Note: the PDK is modified. The flow below ran on IHP SG13G2 with a modified .lib file, in which the cells' delays, pin capacitances and power were randomly rescaled. The results are therefore not those of the original IHP SG13G2. The other PDK files (.lef, .gds, wire RC) are unchanged.

--- config.mk ---
export PLATFORM = ihp-sg13g2
export DESIGN_NAME = ahb_sram_ctrl
export DESIGN_NICKNAME = d
export VERILOG_FILES = /design/src/rtl/ahb_sram_ctrl.sv
export SDC_FILE = /design/constraint.sdc
export NUM_CORES = 1
export LEC_CHECK = 0
export ABC_AREA = 1
export BUFFER_PORTS_ARGS = -buffer_cell sg13g2_buf_4
export CORE_ASPECT_RATIO = 2
export CORE_MARGIN = 20
export CORE_UTILIZATION = 39
export CTS_CLUSTER_SIZE = 6
export DETAILED_ROUTE_END_ITERATION = 6
export LIB_FILES = /design/modified/sg13g2_stdcell_typ_1p20V_25C.lib
export PLACE_DENSITY = 0.85
export REMOVE_ABC_BUFFERS = 1
export SLEW_MARGIN = 40
export SYNTH_ARGS = -nofsm -noshare
export SYNTH_HDL_FRONTEND = slang
export SYNTH_SLANG_ARGS = --single-unit
--- constraint.sdc ---
create_clock -name CLK -period 1.13 [get_ports CLK]
set_clock_uncertainty 0.2 [all_clocks]
set_input_delay 0.1695 -clock CLK [delete_from_list [all_inputs] [get_ports CLK]]
set_output_delay 0.1695 -clock CLK [all_outputs]
set_load 0.02 [all_outputs]
--- src/rtl/ahb_sram_ctrl.sv ---
// AHB-Lite slave fronting one port of the 4096x32 on-chip SRAM.
// Zero-wait word reads/writes; sub-word writes go through read-modify-write.
module ahb_sram_ctrl #(
    parameter int ADDR_W = 12
) (
    input  logic              CLK,
    input  logic              RESETn,
    input  logic              HSEL,
    input  logic [31:0]       HADDR,
    input  logic [1:0]        HTRANS,
    input  logic              HWRITE,
    input  logic [2:0]        HSIZE,
    input  logic [31:0]       HWDATA,
    input  logic              HREADY,
    output logic              HREADYOUT,
    output logic              HRESP,
    output logic [31:0]       HRDATA,
    output logic              CSN,
    output logic [ADDR_W-1:0] ADDR,
    output logic              WE,
    output logic [3:0]        BE,
    output logic [31:0]       DI,
    input  logic [31:0]       DO
);

    // state  | meaning
    // IDLE   | no data phase in progress, port free
    // RD     | read data phase, DO returned on HRDATA, port free
    // WR     | word write data phase, write committed this cycle
    // RAW    | read arrived while port was busy writing; issue it now (wait)
    // RMW_RD | sub-word write: fetch the old word (wait)
    // RMW_WR | sub-word write: merge old word with HWDATA lanes and write
    typedef enum logic [2:0] {
        IDLE   = 3'd0,
        RD     = 3'd1,
        WR     = 3'd2,
        RAW    = 3'd3,
        RMW_RD = 3'd4,
        RMW_WR = 3'd5
    } state_t;

    state_t             state;
    logic [ADDR_W-1:0]  addr_q;
    logic               write_q;
    logic [3:0]         mask_q;

    logic               accept;
    logic               port_free;
    logic [ADDR_W-1:0]  haddr_word;
    logic [3:0]         lane_mask;
    logic [31:0]        bit_mask;
    logic               unused_bits;

    assign accept      = HSEL & HTRANS[1] & HREADY;
    assign port_free   = (state == IDLE) || (state == RD);
    assign haddr_word  = HADDR[ADDR_W+1:2];
    assign bit_mask    = {{8{mask_q[3]}}, {8{mask_q[2]}}, {8{mask_q[1]}}, {8{mask_q[0]}}};
    assign HRESP       = 1'b0;
    assign unused_bits = ^{HADDR[31:ADDR_W+2], HTRANS[0]};

    always_comb begin
        case (HSIZE)
            3'd0:    lane_mask = 4'b0001 << HADDR[1:0];
            3'd1:    lane_mask = HADDR[1] ? 4'b1100 : 4'b0011;
            default: lane_mask = 4'hF;
        endcase
    end

    always_ff @(posedge CLK or negedge RESETn) begin
        if (!RESETn) begin
            state   <= IDLE;
            addr_q  <= '0;
            write_q <= 1'b0;
            mask_q  <= 4'h0;
        end else begin
            if (accept) begin
                addr_q  <= haddr_word;
                write_q <= HWRITE;
                mask_q  <= lane_mask;
            end
            case (state)
                IDLE, RD, WR, RMW_WR: begin
                    if (!accept)
                        state <= IDLE;
                    else if (!HWRITE)
                        state <= port_free ? RD : RAW;
                    else
                        state <= (lane_mask == 4'hF) ? WR : RMW_RD;
                end
                RAW:     state <= RD;
                RMW_RD:  state <= RMW_WR;
                default: state <= IDLE;
            endcase
        end
    end

    always_comb begin
        CSN       = 1'b1;
        WE        = 1'b0;
        BE        = 4'h0;
        DI        = 32'h0;
        ADDR      = '0;
        HRDATA    = 32'h0;
        HREADYOUT = 1'b1;
        case (state)
            IDLE, RD: begin
                if (state == RD)
                    HRDATA = DO;
                // a read landing on a free port is issued in its own address phase
                if (accept && !HWRITE) begin
                    CSN  = 1'b0;
                    BE   = 4'hF;
                    ADDR = haddr_word;
                end
            end
            WR: begin
                CSN  = 1'b0;
                WE   = write_q;
                BE   = 4'hF;
                ADDR = addr_q;
                DI   = HWDATA;
            end
            RAW, RMW_RD: begin
                CSN       = 1'b0;
                BE        = 4'hF;
                ADDR      = addr_q;
                HREADYOUT = 1'b0;
            end
            RMW_WR: begin
                CSN  = 1'b0;
                WE   = write_q;
                BE   = 4'hF;
                ADDR = addr_q;
                DI   = (DO & ~bit_mask) | (HWDATA & bit_mask);
            end
            default: ;
        endcase
    end

endmodule

--- ihp-sg13g2_excerpts/config.mk ---
# Excerpt of ihp-sg13g2/config.mk
# A value set with ?= is a default, which the design's own settings replace.
export DONT_USE_CELLS += \
sg13g2_lgcp_1 \
sg13g2_sighold \
sg13g2_slgcp_1 \
sg13g2_dfrbp_2
export IO_PLACER_V ?= Metal2
export IO_PLACER_H ?= Metal3
export CORE_MARGIN ?= 17.5
export PLACE_DENSITY ?= 0.65
export MIN_ROUTING_LAYER    ?= Metal2
export MAX_ROUTING_LAYER    ?= Metal5
--- ihp-sg13g2_excerpts/tech.lef ---
# Excerpt of ihp-sg13g2/lef/sg13g2_tech.lef
LAYER Metal2
  TYPE ROUTING ;
  DIRECTION VERTICAL ;
  PITCH 0.48 ;
  WIDTH 0.20 ;
END Metal2
LAYER Metal3
  TYPE ROUTING ;
  DIRECTION HORIZONTAL ;
  PITCH 0.42 ;
  WIDTH 0.20 ;
END Metal3
LAYER Metal4
  TYPE ROUTING ;
  DIRECTION VERTICAL ;
  PITCH 0.48 ;
  WIDTH 0.20 ;
END Metal4
LAYER Metal5
  TYPE ROUTING ;
  DIRECTION HORIZONTAL ;
  PITCH 0.42 ;
  WIDTH 0.20 ;
END Metal5
# Excerpt of ihp-sg13g2/lef/sg13g2_stdcell.lef
SITE CoreSite
  CLASS CORE ;
  SIZE 0.48 BY 3.78 ;
END CoreSite
--- ihp-sg13g2_excerpts/setRC.tcl ---
# Excerpt of ihp-sg13g2/setRC.tcl
# kohm/um and pF/um, for estimates until the routed wires are extracted.
set_layer_rc -layer Metal2 -resistance 2.53519E-03 -capacitance 1.69121E-04
set_layer_rc -layer Metal3 -resistance 1.54329E-03 -capacitance 1.82832E-04
set_layer_rc -layer Metal4 -resistance 6.31424E-04 -capacitance 1.66454E-04
set_layer_rc -layer Metal5 -resistance 6.84051E-04 -capacitance 8.57431E-05
set_wire_rc -signal -resistance 2.07259E-03 -capacitance 1.73072E-04
set_wire_rc -clock -resistance 2.48603E-03 -capacitance 1.44812E-04
--- ihp-sg13g2_excerpts/modified/cells.lib ---
/* Modified .lib (not the original IHP SG13G2 values) */
/* An excerpt, not the whole library; the values are the modified ones that the flow read. Cells:
   for some kinds of gate, the type with the most instances after synthesis. It also covers part of
   the worst setup path after layout. Some of that path's arcs have their delay table, with only the
   index points near the path's slews and loads. The other tables are samples, cut to their first
   index points. Everything else is left out. */
/* /design/modified/sg13g2_stdcell_typ_1p20V_25C.lib (modified) */
library (sg13g2_stdcell_typ_1p20V_25C) {
  delay_model : table_lookup;
  capacitive_load_unit (1,pf);
  leakage_power_unit : "1pW";
  time_unit : "1ns";
  voltage_unit : "1V";
  nom_voltage : 1.2;
  power_lut_template (POWER_7x7ds1) {
    variable_1 : input_transition_time;
    variable_2 : total_output_net_capacitance;
  }
  lu_table_template (TIMING_DELAY_7x7ds1) {
    variable_1 : input_net_transition;
    variable_2 : total_output_net_capacitance;
  }
  power_lut_template (passive_POWER_7x1ds1) {
    variable_1 : input_transition_time;
  }
  cell (sg13g2_a21oi_1) {
    area : 9.072;
    cell_leakage_power : 236.967;
    pin (Y) {
      direction : "output";
      function : "!((A1*A2)+B1)";
      max_capacitance : 0.3;
      timing () {
        related_pin : "A1";
        timing_sense : negative_unate;
        timing_type : combinational;
        cell_rise (TIMING_DELAY_7x7ds1) {
          index_1 ("0.0186, 0.0966");
          index_2 ("0.001, 0.0234");
          values ( \
            "0.0361209, 0.137601", \
            "0.0559388, 0.162595" \
          );
        }
      }
      internal_power () {
        related_pin : "B1";
        rise_power (POWER_7x7ds1) {
          index_1 ("0.0186, 0.0966, 0.174");
          index_2 ("0.001, 0.0234");
          values ( \
            "0.00189611, 0.00227442", \
            "0.00184585, 0.00206401", \
            "0.00197606, 0.00199928" \
          );
        }
      }
    }
    pin (A1) {
      direction : "input";
      capacitance : 0.0039181;
      rise_capacitance : 0.0038817;
      fall_capacitance : 0.0039545;
    }
    pin (A2) {
      direction : "input";
      capacitance : 0.00396434;
      rise_capacitance : 0.00402457;
      fall_capacitance : 0.00390411;
    }
    pin (B1) {
      direction : "input";
      capacitance : 0.00374178;
      rise_capacitance : 0.00383344;
      fall_capacitance : 0.00365013;
    }
  }
  cell (sg13g2_buf_1) {
    area : 7.2576;
    pin (X) {
      direction : "output";
      function : "A";
      max_capacitance : 0.3;
      timing () {
        related_pin : "A";
        timing_sense : positive_unate;
        timing_type : combinational;
        cell_rise (TIMING_DELAY_7x7ds1) {
          index_1 ("0.0186, 0.0966");
          index_2 ("0.001, 0.0234");
          values ( \
            "0.0432398, 0.100324", \
            "0.0721876, 0.129828" \
          );
        }
      }
    }
    pin (A) {
      direction : "input";
      capacitance : 0.00276134;
      rise_capacitance : 0.00279713;
      fall_capacitance : 0.00272554;
    }
  }
  cell (sg13g2_buf_2) {
    area : 9.072;
    cell_leakage_power : 237.824;
    pin (X) {
      direction : "output";
      function : "A";
      max_capacitance : 0.6;
    }
    pin (A) {
      direction : "input";
      capacitance : 0.0031955;
      rise_capacitance : 0.00324886;
      fall_capacitance : 0.00314213;
    }
  }
  cell (sg13g2_buf_4) {
    area : 14.5152;
    pin (X) {
      direction : "output";
      function : "A";
      max_capacitance : 1.2;
      timing () {
        related_pin : "A";
        timing_sense : positive_unate;
        timing_type : combinational;
        cell_rise (TIMING_DELAY_7x7ds1) {
          index_1 ("0.0186, 0.0966");
          index_2 ("0.001, 0.0936");
          values ( \
            "0.0616505, 0.127431", \
            "0.0979289, 0.164738" \
          );
        }
      }
    }
    pin (A) {
      direction : "input";
      capacitance : 0.00451662;
      rise_capacitance : 0.00470822;
      fall_capacitance : 0.00432503;
    }
  }
  cell (sg13g2_dfrbpq_1) {
    area : 48.9888;
    cell_leakage_power : 944.455;
    pin (Q) {
      direction : "output";
      function : "IQ";
      max_capacitance : 0.3;
    }
    pin (CLK) {
      direction : "input";
      capacitance : 0.00379446;
      rise_capacitance : 0.00406801;
      fall_capacitance : 0.00347532;
      internal_power () {
        rise_power (passive_POWER_7x1ds1) {
          index_1 ("0.0186, 0.0966");
          values ( \
            "0.0122619, 0.0118332" \
          );
        }
      }
    }
    pin (D) {
      direction : "input";
      capacitance : 0.00194488;
      rise_capacitance : 0.00193106;
      fall_capacitance : 0.00195872;
    }
    pin (RESET_B) {
      direction : "input";
      capacitance : 0.00696872;
      rise_capacitance : 0.00698233;
      fall_capacitance : 0.00695738;
    }
    ff (IQ,IQN) {
      clear : "RESET_B'";
      clocked_on : "CLK";
      next_state : "D";
    }
  }
  cell (sg13g2_dfrbpq_2) {
    area : 50.8032;
    pin (Q) {
      direction : "output";
      function : "IQ";
      max_capacitance : 0.6;
      timing () {
        related_pin : "CLK";
        timing_sense : non_unate;
        timing_type : rising_edge;
        cell_fall (TIMING_DELAY_7x7ds1) {
          index_1 ("0.0186, 0.0966");
          index_2 ("0.001, 0.0468");
          values ( \
            "0.203491, 0.279586", \
            "0.249335, 0.325342" \
          );
        }
      }
    }
    pin (CLK) {
      direction : "input";
      capacitance : 0.00380731;
      rise_capacitance : 0.00408133;
      fall_capacitance : 0.00348762;
    }
    pin (D) {
      direction : "input";
      capacitance : 0.00194989;
      rise_capacitance : 0.00193626;
      fall_capacitance : 0.00196354;
    }
    pin (RESET_B) {
      direction : "input";
      capacitance : 0.00702909;
      rise_capacitance : 0.00704328;
      fall_capacitance : 0.00701726;
    }
    ff (IQ,IQN) {
      clear : "RESET_B'";
      clocked_on : "CLK";
      next_state : "D";
    }
  }
  cell (sg13g2_inv_1) {
    area : 5.4432;
    cell_leakage_power : 93.2447;
    pin (Y) {
      direction : "output";
      function : "!(A)";
      max_capacitance : 0.3;
    }
    pin (A) {
      direction : "input";
      capacitance : 0.00389973;
      rise_capacitance : 0.00397011;
      fall_capacitance : 0.00382937;
    }
  }
  cell (sg13g2_inv_4) {
    area : 10.8864;
    pin (Y) {
      direction : "output";
      function : "!(A)";
      max_capacitance : 1.2;
      timing () {
        related_pin : "A";
        timing_sense : negative_unate;
        timing_type : combinational;
        cell_rise (TIMING_DELAY_7x7ds1) {
          index_1 ("0.0186, 0.0966");
          index_2 ("0.001, 0.0936");
          values ( \
            "0.0210546, 0.106356", \
            "0.0391432, 0.159798" \
          );
        }
      }
    }
    pin (A) {
      direction : "input";
      capacitance : 0.0152607;
      rise_capacitance : 0.0155343;
      fall_capacitance : 0.0149869;
    }
  }
  cell (sg13g2_nand2_1) {
    area : 7.2576;
    cell_leakage_power : 112.119;
    pin (Y) {
      direction : "output";
      function : "!(A*B)";
      max_capacitance : 0.3;
      internal_power () {
        related_pin : "B";
        rise_power (POWER_7x7ds1) {
          index_1 ("0.0186, 0.0966");
          index_2 ("0.001, 0.0234, 0.039");
          values ( \
            "0.00172634, 0.00185691, 0.00183506", \
            "0.00159133, 0.00173643, 0.00174103" \
          );
        }
      }
    }
    pin (A) {
      direction : "input";
      capacitance : 0.0041846;
      rise_capacitance : 0.00424508;
      fall_capacitance : 0.00412412;
    }
    pin (B) {
      direction : "input";
      capacitance : 0.00431827;
      rise_capacitance : 0.00448924;
      fall_capacitance : 0.00414729;
    }
  }
  cell (sg13g2_nand2_2) {
    area : 10.8864;
    pin (Y) {
      direction : "output";
      function : "!(A*B)";
      max_capacitance : 0.6;
      timing () {
        related_pin : "B";
        timing_sense : negative_unate;
        timing_type : combinational;
        cell_rise (TIMING_DELAY_7x7ds1) {
          index_1 ("0.0186, 0.0966");
          index_2 ("0.001, 0.0468");
          values ( \
            "0.0236282, 0.0867117", \
            "0.0468218, 0.128164" \
          );
        }
      }
    }
    pin (A) {
      direction : "input";
      capacitance : 0.00810785;
      rise_capacitance : 0.00824212;
      fall_capacitance : 0.00797359;
    }
    pin (B) {
      direction : "input";
      capacitance : 0.00828404;
      rise_capacitance : 0.00863085;
      fall_capacitance : 0.00793723;
    }
  }
  cell (sg13g2_nor2b_1) {
    area : 9.072;
    cell_leakage_power : 169.335;
    pin (Y) {
      direction : "output";
      function : "!(A+!B_N)";
      max_capacitance : 0.3;
      timing () {
        related_pin : "A";
        timing_sense : negative_unate;
        timing_type : combinational;
        cell_rise (TIMING_DELAY_7x7ds1) {
          index_1 ("0.0186, 0.0966");
          index_2 ("0.001, 0.0234, 0.039");
          values ( \
            "0.0307301, 0.146237, 0.224683", \
            "0.0506811, 0.176923, 0.255469" \
          );
        }
      }
    }
    pin (A) {
      direction : "input";
      capacitance : 0.00333277;
      rise_capacitance : 0.00341701;
      fall_capacitance : 0.00324852;
    }
    pin (B_N) {
      direction : "input";
      capacitance : 0.00258316;
      rise_capacitance : 0.00261759;
      fall_capacitance : 0.00254874;
    }
  }
  cell (sg13g2_tielo) {
    area : 7.2576;
    cell_leakage_power : 61.8974;
    pin (L_LO) {
      direction : "output";
      function : "0";
    }
  }
}
The following results are with the modified .lib, not the original.
# Use of the excerpt's cells after synthesis
[synth_cells_by_type]
columns = ["cell", "count", "area_um2"]
rows = [
  ["nand2_1", 129, 936.2],
  ["a21oi_1", 51, 462.7],
  ["nor2b_1", 44, 399.2],
  ["dfrbpq_1", 20, 979.8],
  ["inv_1", 17, 92.5],
  ["buf_2", 14, 127.0],
  ["buf_1", 10, 72.6],
  ["buf_4", 1, 14.5],
  ["inv_4", 1, 10.9],
  ["nand2_2", 1, 10.9],
  ["tielo", 1, 7.3],
  ["types not in the excerpt (11)", 77, 685.8],
  ["total", 366, 3799.4],
]

# Worst setup path after layout, arc by arc
# Extracted parasitics: loads include the wires, and delays are computed at the effective capacitance, not at the whole load.
[layout_launch]
kind = "flip-flop to output port"
launch_clk_at_ns = 0.1691
[layout_arcs]
columns = ["cell", "pins", "edges", "input_wire_delay_ns", "in_slew_ns", "fanout", "load_cap_pF", "cell_delay_ns"]
rows = [
  ["dfrbpq_2", "CLK->Q", "rise->fall", 0.0000, 0.0381, 3, 0.0272, 0.2580],
  ["inv_4", "A->Y", "fall->rise", 0.0005, 0.0660, 4, 0.0207, 0.0546],
  ["buf_1", "A->X", "rise->rise", 0.0003, 0.0445, 2, 0.0104, 0.0767],
  ["nand2_1", "A->Y", "rise->fall", 0.0002, 0.0444, 2, 0.0164, 0.1021],
  ["nand2b_2", "B->Y", "fall->rise", 0.0001, 0.1005, 3, 0.0339, 0.1005],
  ["buf_8", "A->X", "rise->rise", 0.0004, 0.0872, 7, 0.0597, 0.0972],
  ["nand2_1", "A->Y", "rise->fall", 0.0018, 0.0382, 1, 0.0136, 0.0875],
  ["nand2_2", "B->Y", "fall->rise", 0.0003, 0.0873, 1, 0.0094, 0.0585],
  ["buf_4", "A->X", "rise->rise", 0.0002, 0.0438, 1, 0.0247, 0.0902],
]
[layout_path_end]
arrival_time_ns = 1.0985
t_required_ns = 0.7605
path_slack_ns = -0.3380

The following results are with the modified .lib, not the original.
==> results.cfg <==
[run_status]
status = complete, but fails checks
violations = negative setup slack

[power]
p_int_mw = 2.05
p_total_mw = 3.13
power_frac_seq_pct = 39.4
clock_power_share_pct = 10.6
p_leak_nw = 268
sw_frac_of_total_pct = 34.3
p_comb_share_pct = 50.0
pwr_density_cell_nw_per_um2 = 387
ir_drop_v = 0.0151
switchingPower_mw = 1.07

[setup_path]
crit_top_cell = nand2_1
critPathCaptureType = output pin
start_kind = flip-flop
critPathRequiredTime_ns = 0.76
path_cells = inv_4, buf_1, nand2_1, nand2b_2, buf_8, nand2_1, nand2_2, buf_4
critical_path_class = flip-flop to output pin
cp_max_fo = 7
r2r-end = state[0]$_DFF_PN0_
critPathMaxStageDelay_ns = 0.26
r2r_cells = 7
reg2reg_slack_ns = 0.02
slowest_stage = dfrbpq_2
regToRegStartpoint = state[1]$_DFF_PN0_
arrival_ns = 1.10

[sta]
setup_ws_ns = -0.338
slew_viol_final = 0
fin_setup_tns_ns = -22.46
finalCritPeriodShare_pct = 130
drv_fanout = 0
finalHoldViolCount = 0
grt_setup_unrepaired = true
fmax_ghz = 0.681
slew_headroom_pct = 89.8
worstMarginPinSlew_ns = 0.256
min_period_ns = 1.47
setup_viol = 83

[route]
vias_per_cell = 5.44
first_pass_iters = 4
wl_mm = 16.4
vias = 3241
drtAntennaViolNets = 0
wl_per_cell_um = 27.5
drt-initial-drc-count = 235
drc = 0

[global_route]
grt_pass1_vias = 3065
grt_pass1_wl_mm = 22.6
grtUsageTotal_pct = 10.7
overflow = 0
grt_max_degree = 9
grt_antenna_before_repair = 0

[worst_hold_path]
min_to = mask_q[2]$_DFFE_PN0P_
hold_path_class = primary input to flip-flop
min_from = HADDR[1]
hold_depth = 4

[logic_synthesis]
synth.largest_area_cell = dfrbpq_1
yosys_warnings = 1
synth.distinct_cells = 22
ys_seq_elements = 20
synth_seq_area_share_pct = 25.8
synth_top_area_share_pct = 25.8
syn_area_sq_um = 3800
synth_cells = 366
ys_top_cells_by_area = dfrbpq_1 (26%), nand2_1 (25%), a21oi_1 (12%)
syn_area_per_cell_sq_um = 10.4

[final_layout]
antenna_cells = 0
post-route-cell-area_sq_um = 8070
nNetsFinal = 704
area_delta_synth_final_pct = 112
drive_gt1_share_pct = 55.9
finish.utilization_pct = 85.2
final_common_cell = buf_4
final_cell_mix = buf_4 (156), nand2_1 (90), nand2_2 (40), buf_8 (40)

[floorplanning]
ioPinCount = 190
num_tap_cells = 0
fp.coreArea_sq_um = 9470
fp-row-count = 36
dieArea_sq_um = 19700
initial_core_util_pct = 40.1
die_h_um = 180
die_w_um = 110

[cts]
clock-root-buffer = buf_4
numCtsBuffers = 5
cts_tree = done
cts.sinks = 20
h-tree-depth = 2
clk_pin_slew_ns = 0.04
clkLatencyLatePin_ns = 0.17
clock_path_buffers = 2

[place]
routabilityCongestion = 0.599
placed_area_sq_um = 6680
dpl.hpwl_mm = 12.2
numPortBuffers = 169
pre_cts_ws_ns = -0.172

[flow_run]
drv_cap = 0
[stage by stage]
stage,hold slack [ns],instances
global route,0.0174,596
global placement,0.134,567
detailed placement,0.137,567
CTS,0.0209,592
finish,0.0235,596
floorplan,0.0798,341
[what timing repair did]
| item | 4_1_cts | 5_1_grt |
|---|---|---|
| setup buffers | 8 | 4 |
| pin swaps | 23 | 12 |
| hold buffers | 12 | 0 |
| endpoints found under the setup margin | 84 | 83 |
| hold endpoints to repair | 12 | 0 |
| gates resized for setup | 91 | 73 |
[cells by family (layout without fill, tap and decap cells)]
kind of cell           Yosys count  after routing  synth area share, %
AO/OA/AOI/OAI                   51             51                 12.2
AND/OR/NAND/NOR                246            246                 52.5
flip-flops                      20             20                 25.8
other                            1              1                0.191
buffers and inverters           48            278                 9.31
[how the worst max path moves through the flow]
stage | slack (ns) | depth (start not counted) | start | to
floorplan | -0.61 | 4 | state[1]$_DFF_PN0_ | DI[0]
global placement | -0.12 | 7 | state[2]$_DFF_PN0_ | DI[12]
detailed placement | -0.17 | 7 | state[2]$_DFF_PN0_ | DI[14]
CTS | -0.27 | 7 | state[2]$_DFF_PN0_ | DI[18]
global route | -0.40 | 8 | state[1]$_DFF_PN0_ | ADDR[10]
finish | -0.34 | 8 | state[1]$_DFF_PN0_ | ADDR[10]
[metal layers]
layer | share of wire (%) | wire, um | track usage [%] | vias to the layer above
Metal1 | - | - | - | 1614
Metal2 | 60 | 9890 | 33.0 | 1471
Metal3 | 34 | 5560 | 12.2 | 156
Metal4 | 5.9 | 963 | 0.705 | 0
Metal5 | 0 | 0 | 0 | -
[worst max-delay path, delay by kind of cell (launching register included)]
kind / cells / cell delay, ns
simple gates: 4 / 0.35
buf+inv: 4 / 0.32
flops: 1 / 0.26
[Yosys cell counts (all sizes together)]
library cell and number:
a21oi 51, nor2b 46, dfrbpq 20, buf 25
nand3b 1, tielo 1, nor2 18, nand2b 34
nand2 130, nor4 1, nor3 2, inv 23
nand3 14
[sequential cells by signal, indices dropped and copies added, names as in the netlist]
| name | flops |
|---|---|
| addr_q | 12 |
| mask_q | 4 |
| state | 3 |
| write_q | 1 |
[power by group through the flow]
stage / combinational (mW) / sequential (mW) / clock (mW)
5_1_grt: 1.65 / 1.24 / 0.366
6_report: 1.56 / 1.23 / 0.331
3_3_place_gp: 1.15 / 1.23 / 0
4_1_cts: 1.39 / 1.22 / 0.336
2_1_floorplan: 0.477 / 1.24 / 0
3_5_place_dp: 1.18 / 1.23 / 0
[final cells by class]
cell class | instances | area [sq um]
clock buffer | 5 | 72.6
multi-input combinational | 297 | 2890
inverter | 23 | 156
timing repair buffer | 250 | 3960
sequential | 20 | 985
fill | 330 | 1400
tie | 1 | 7.26
No activity file was read; power rests on OpenSTA's default activity.
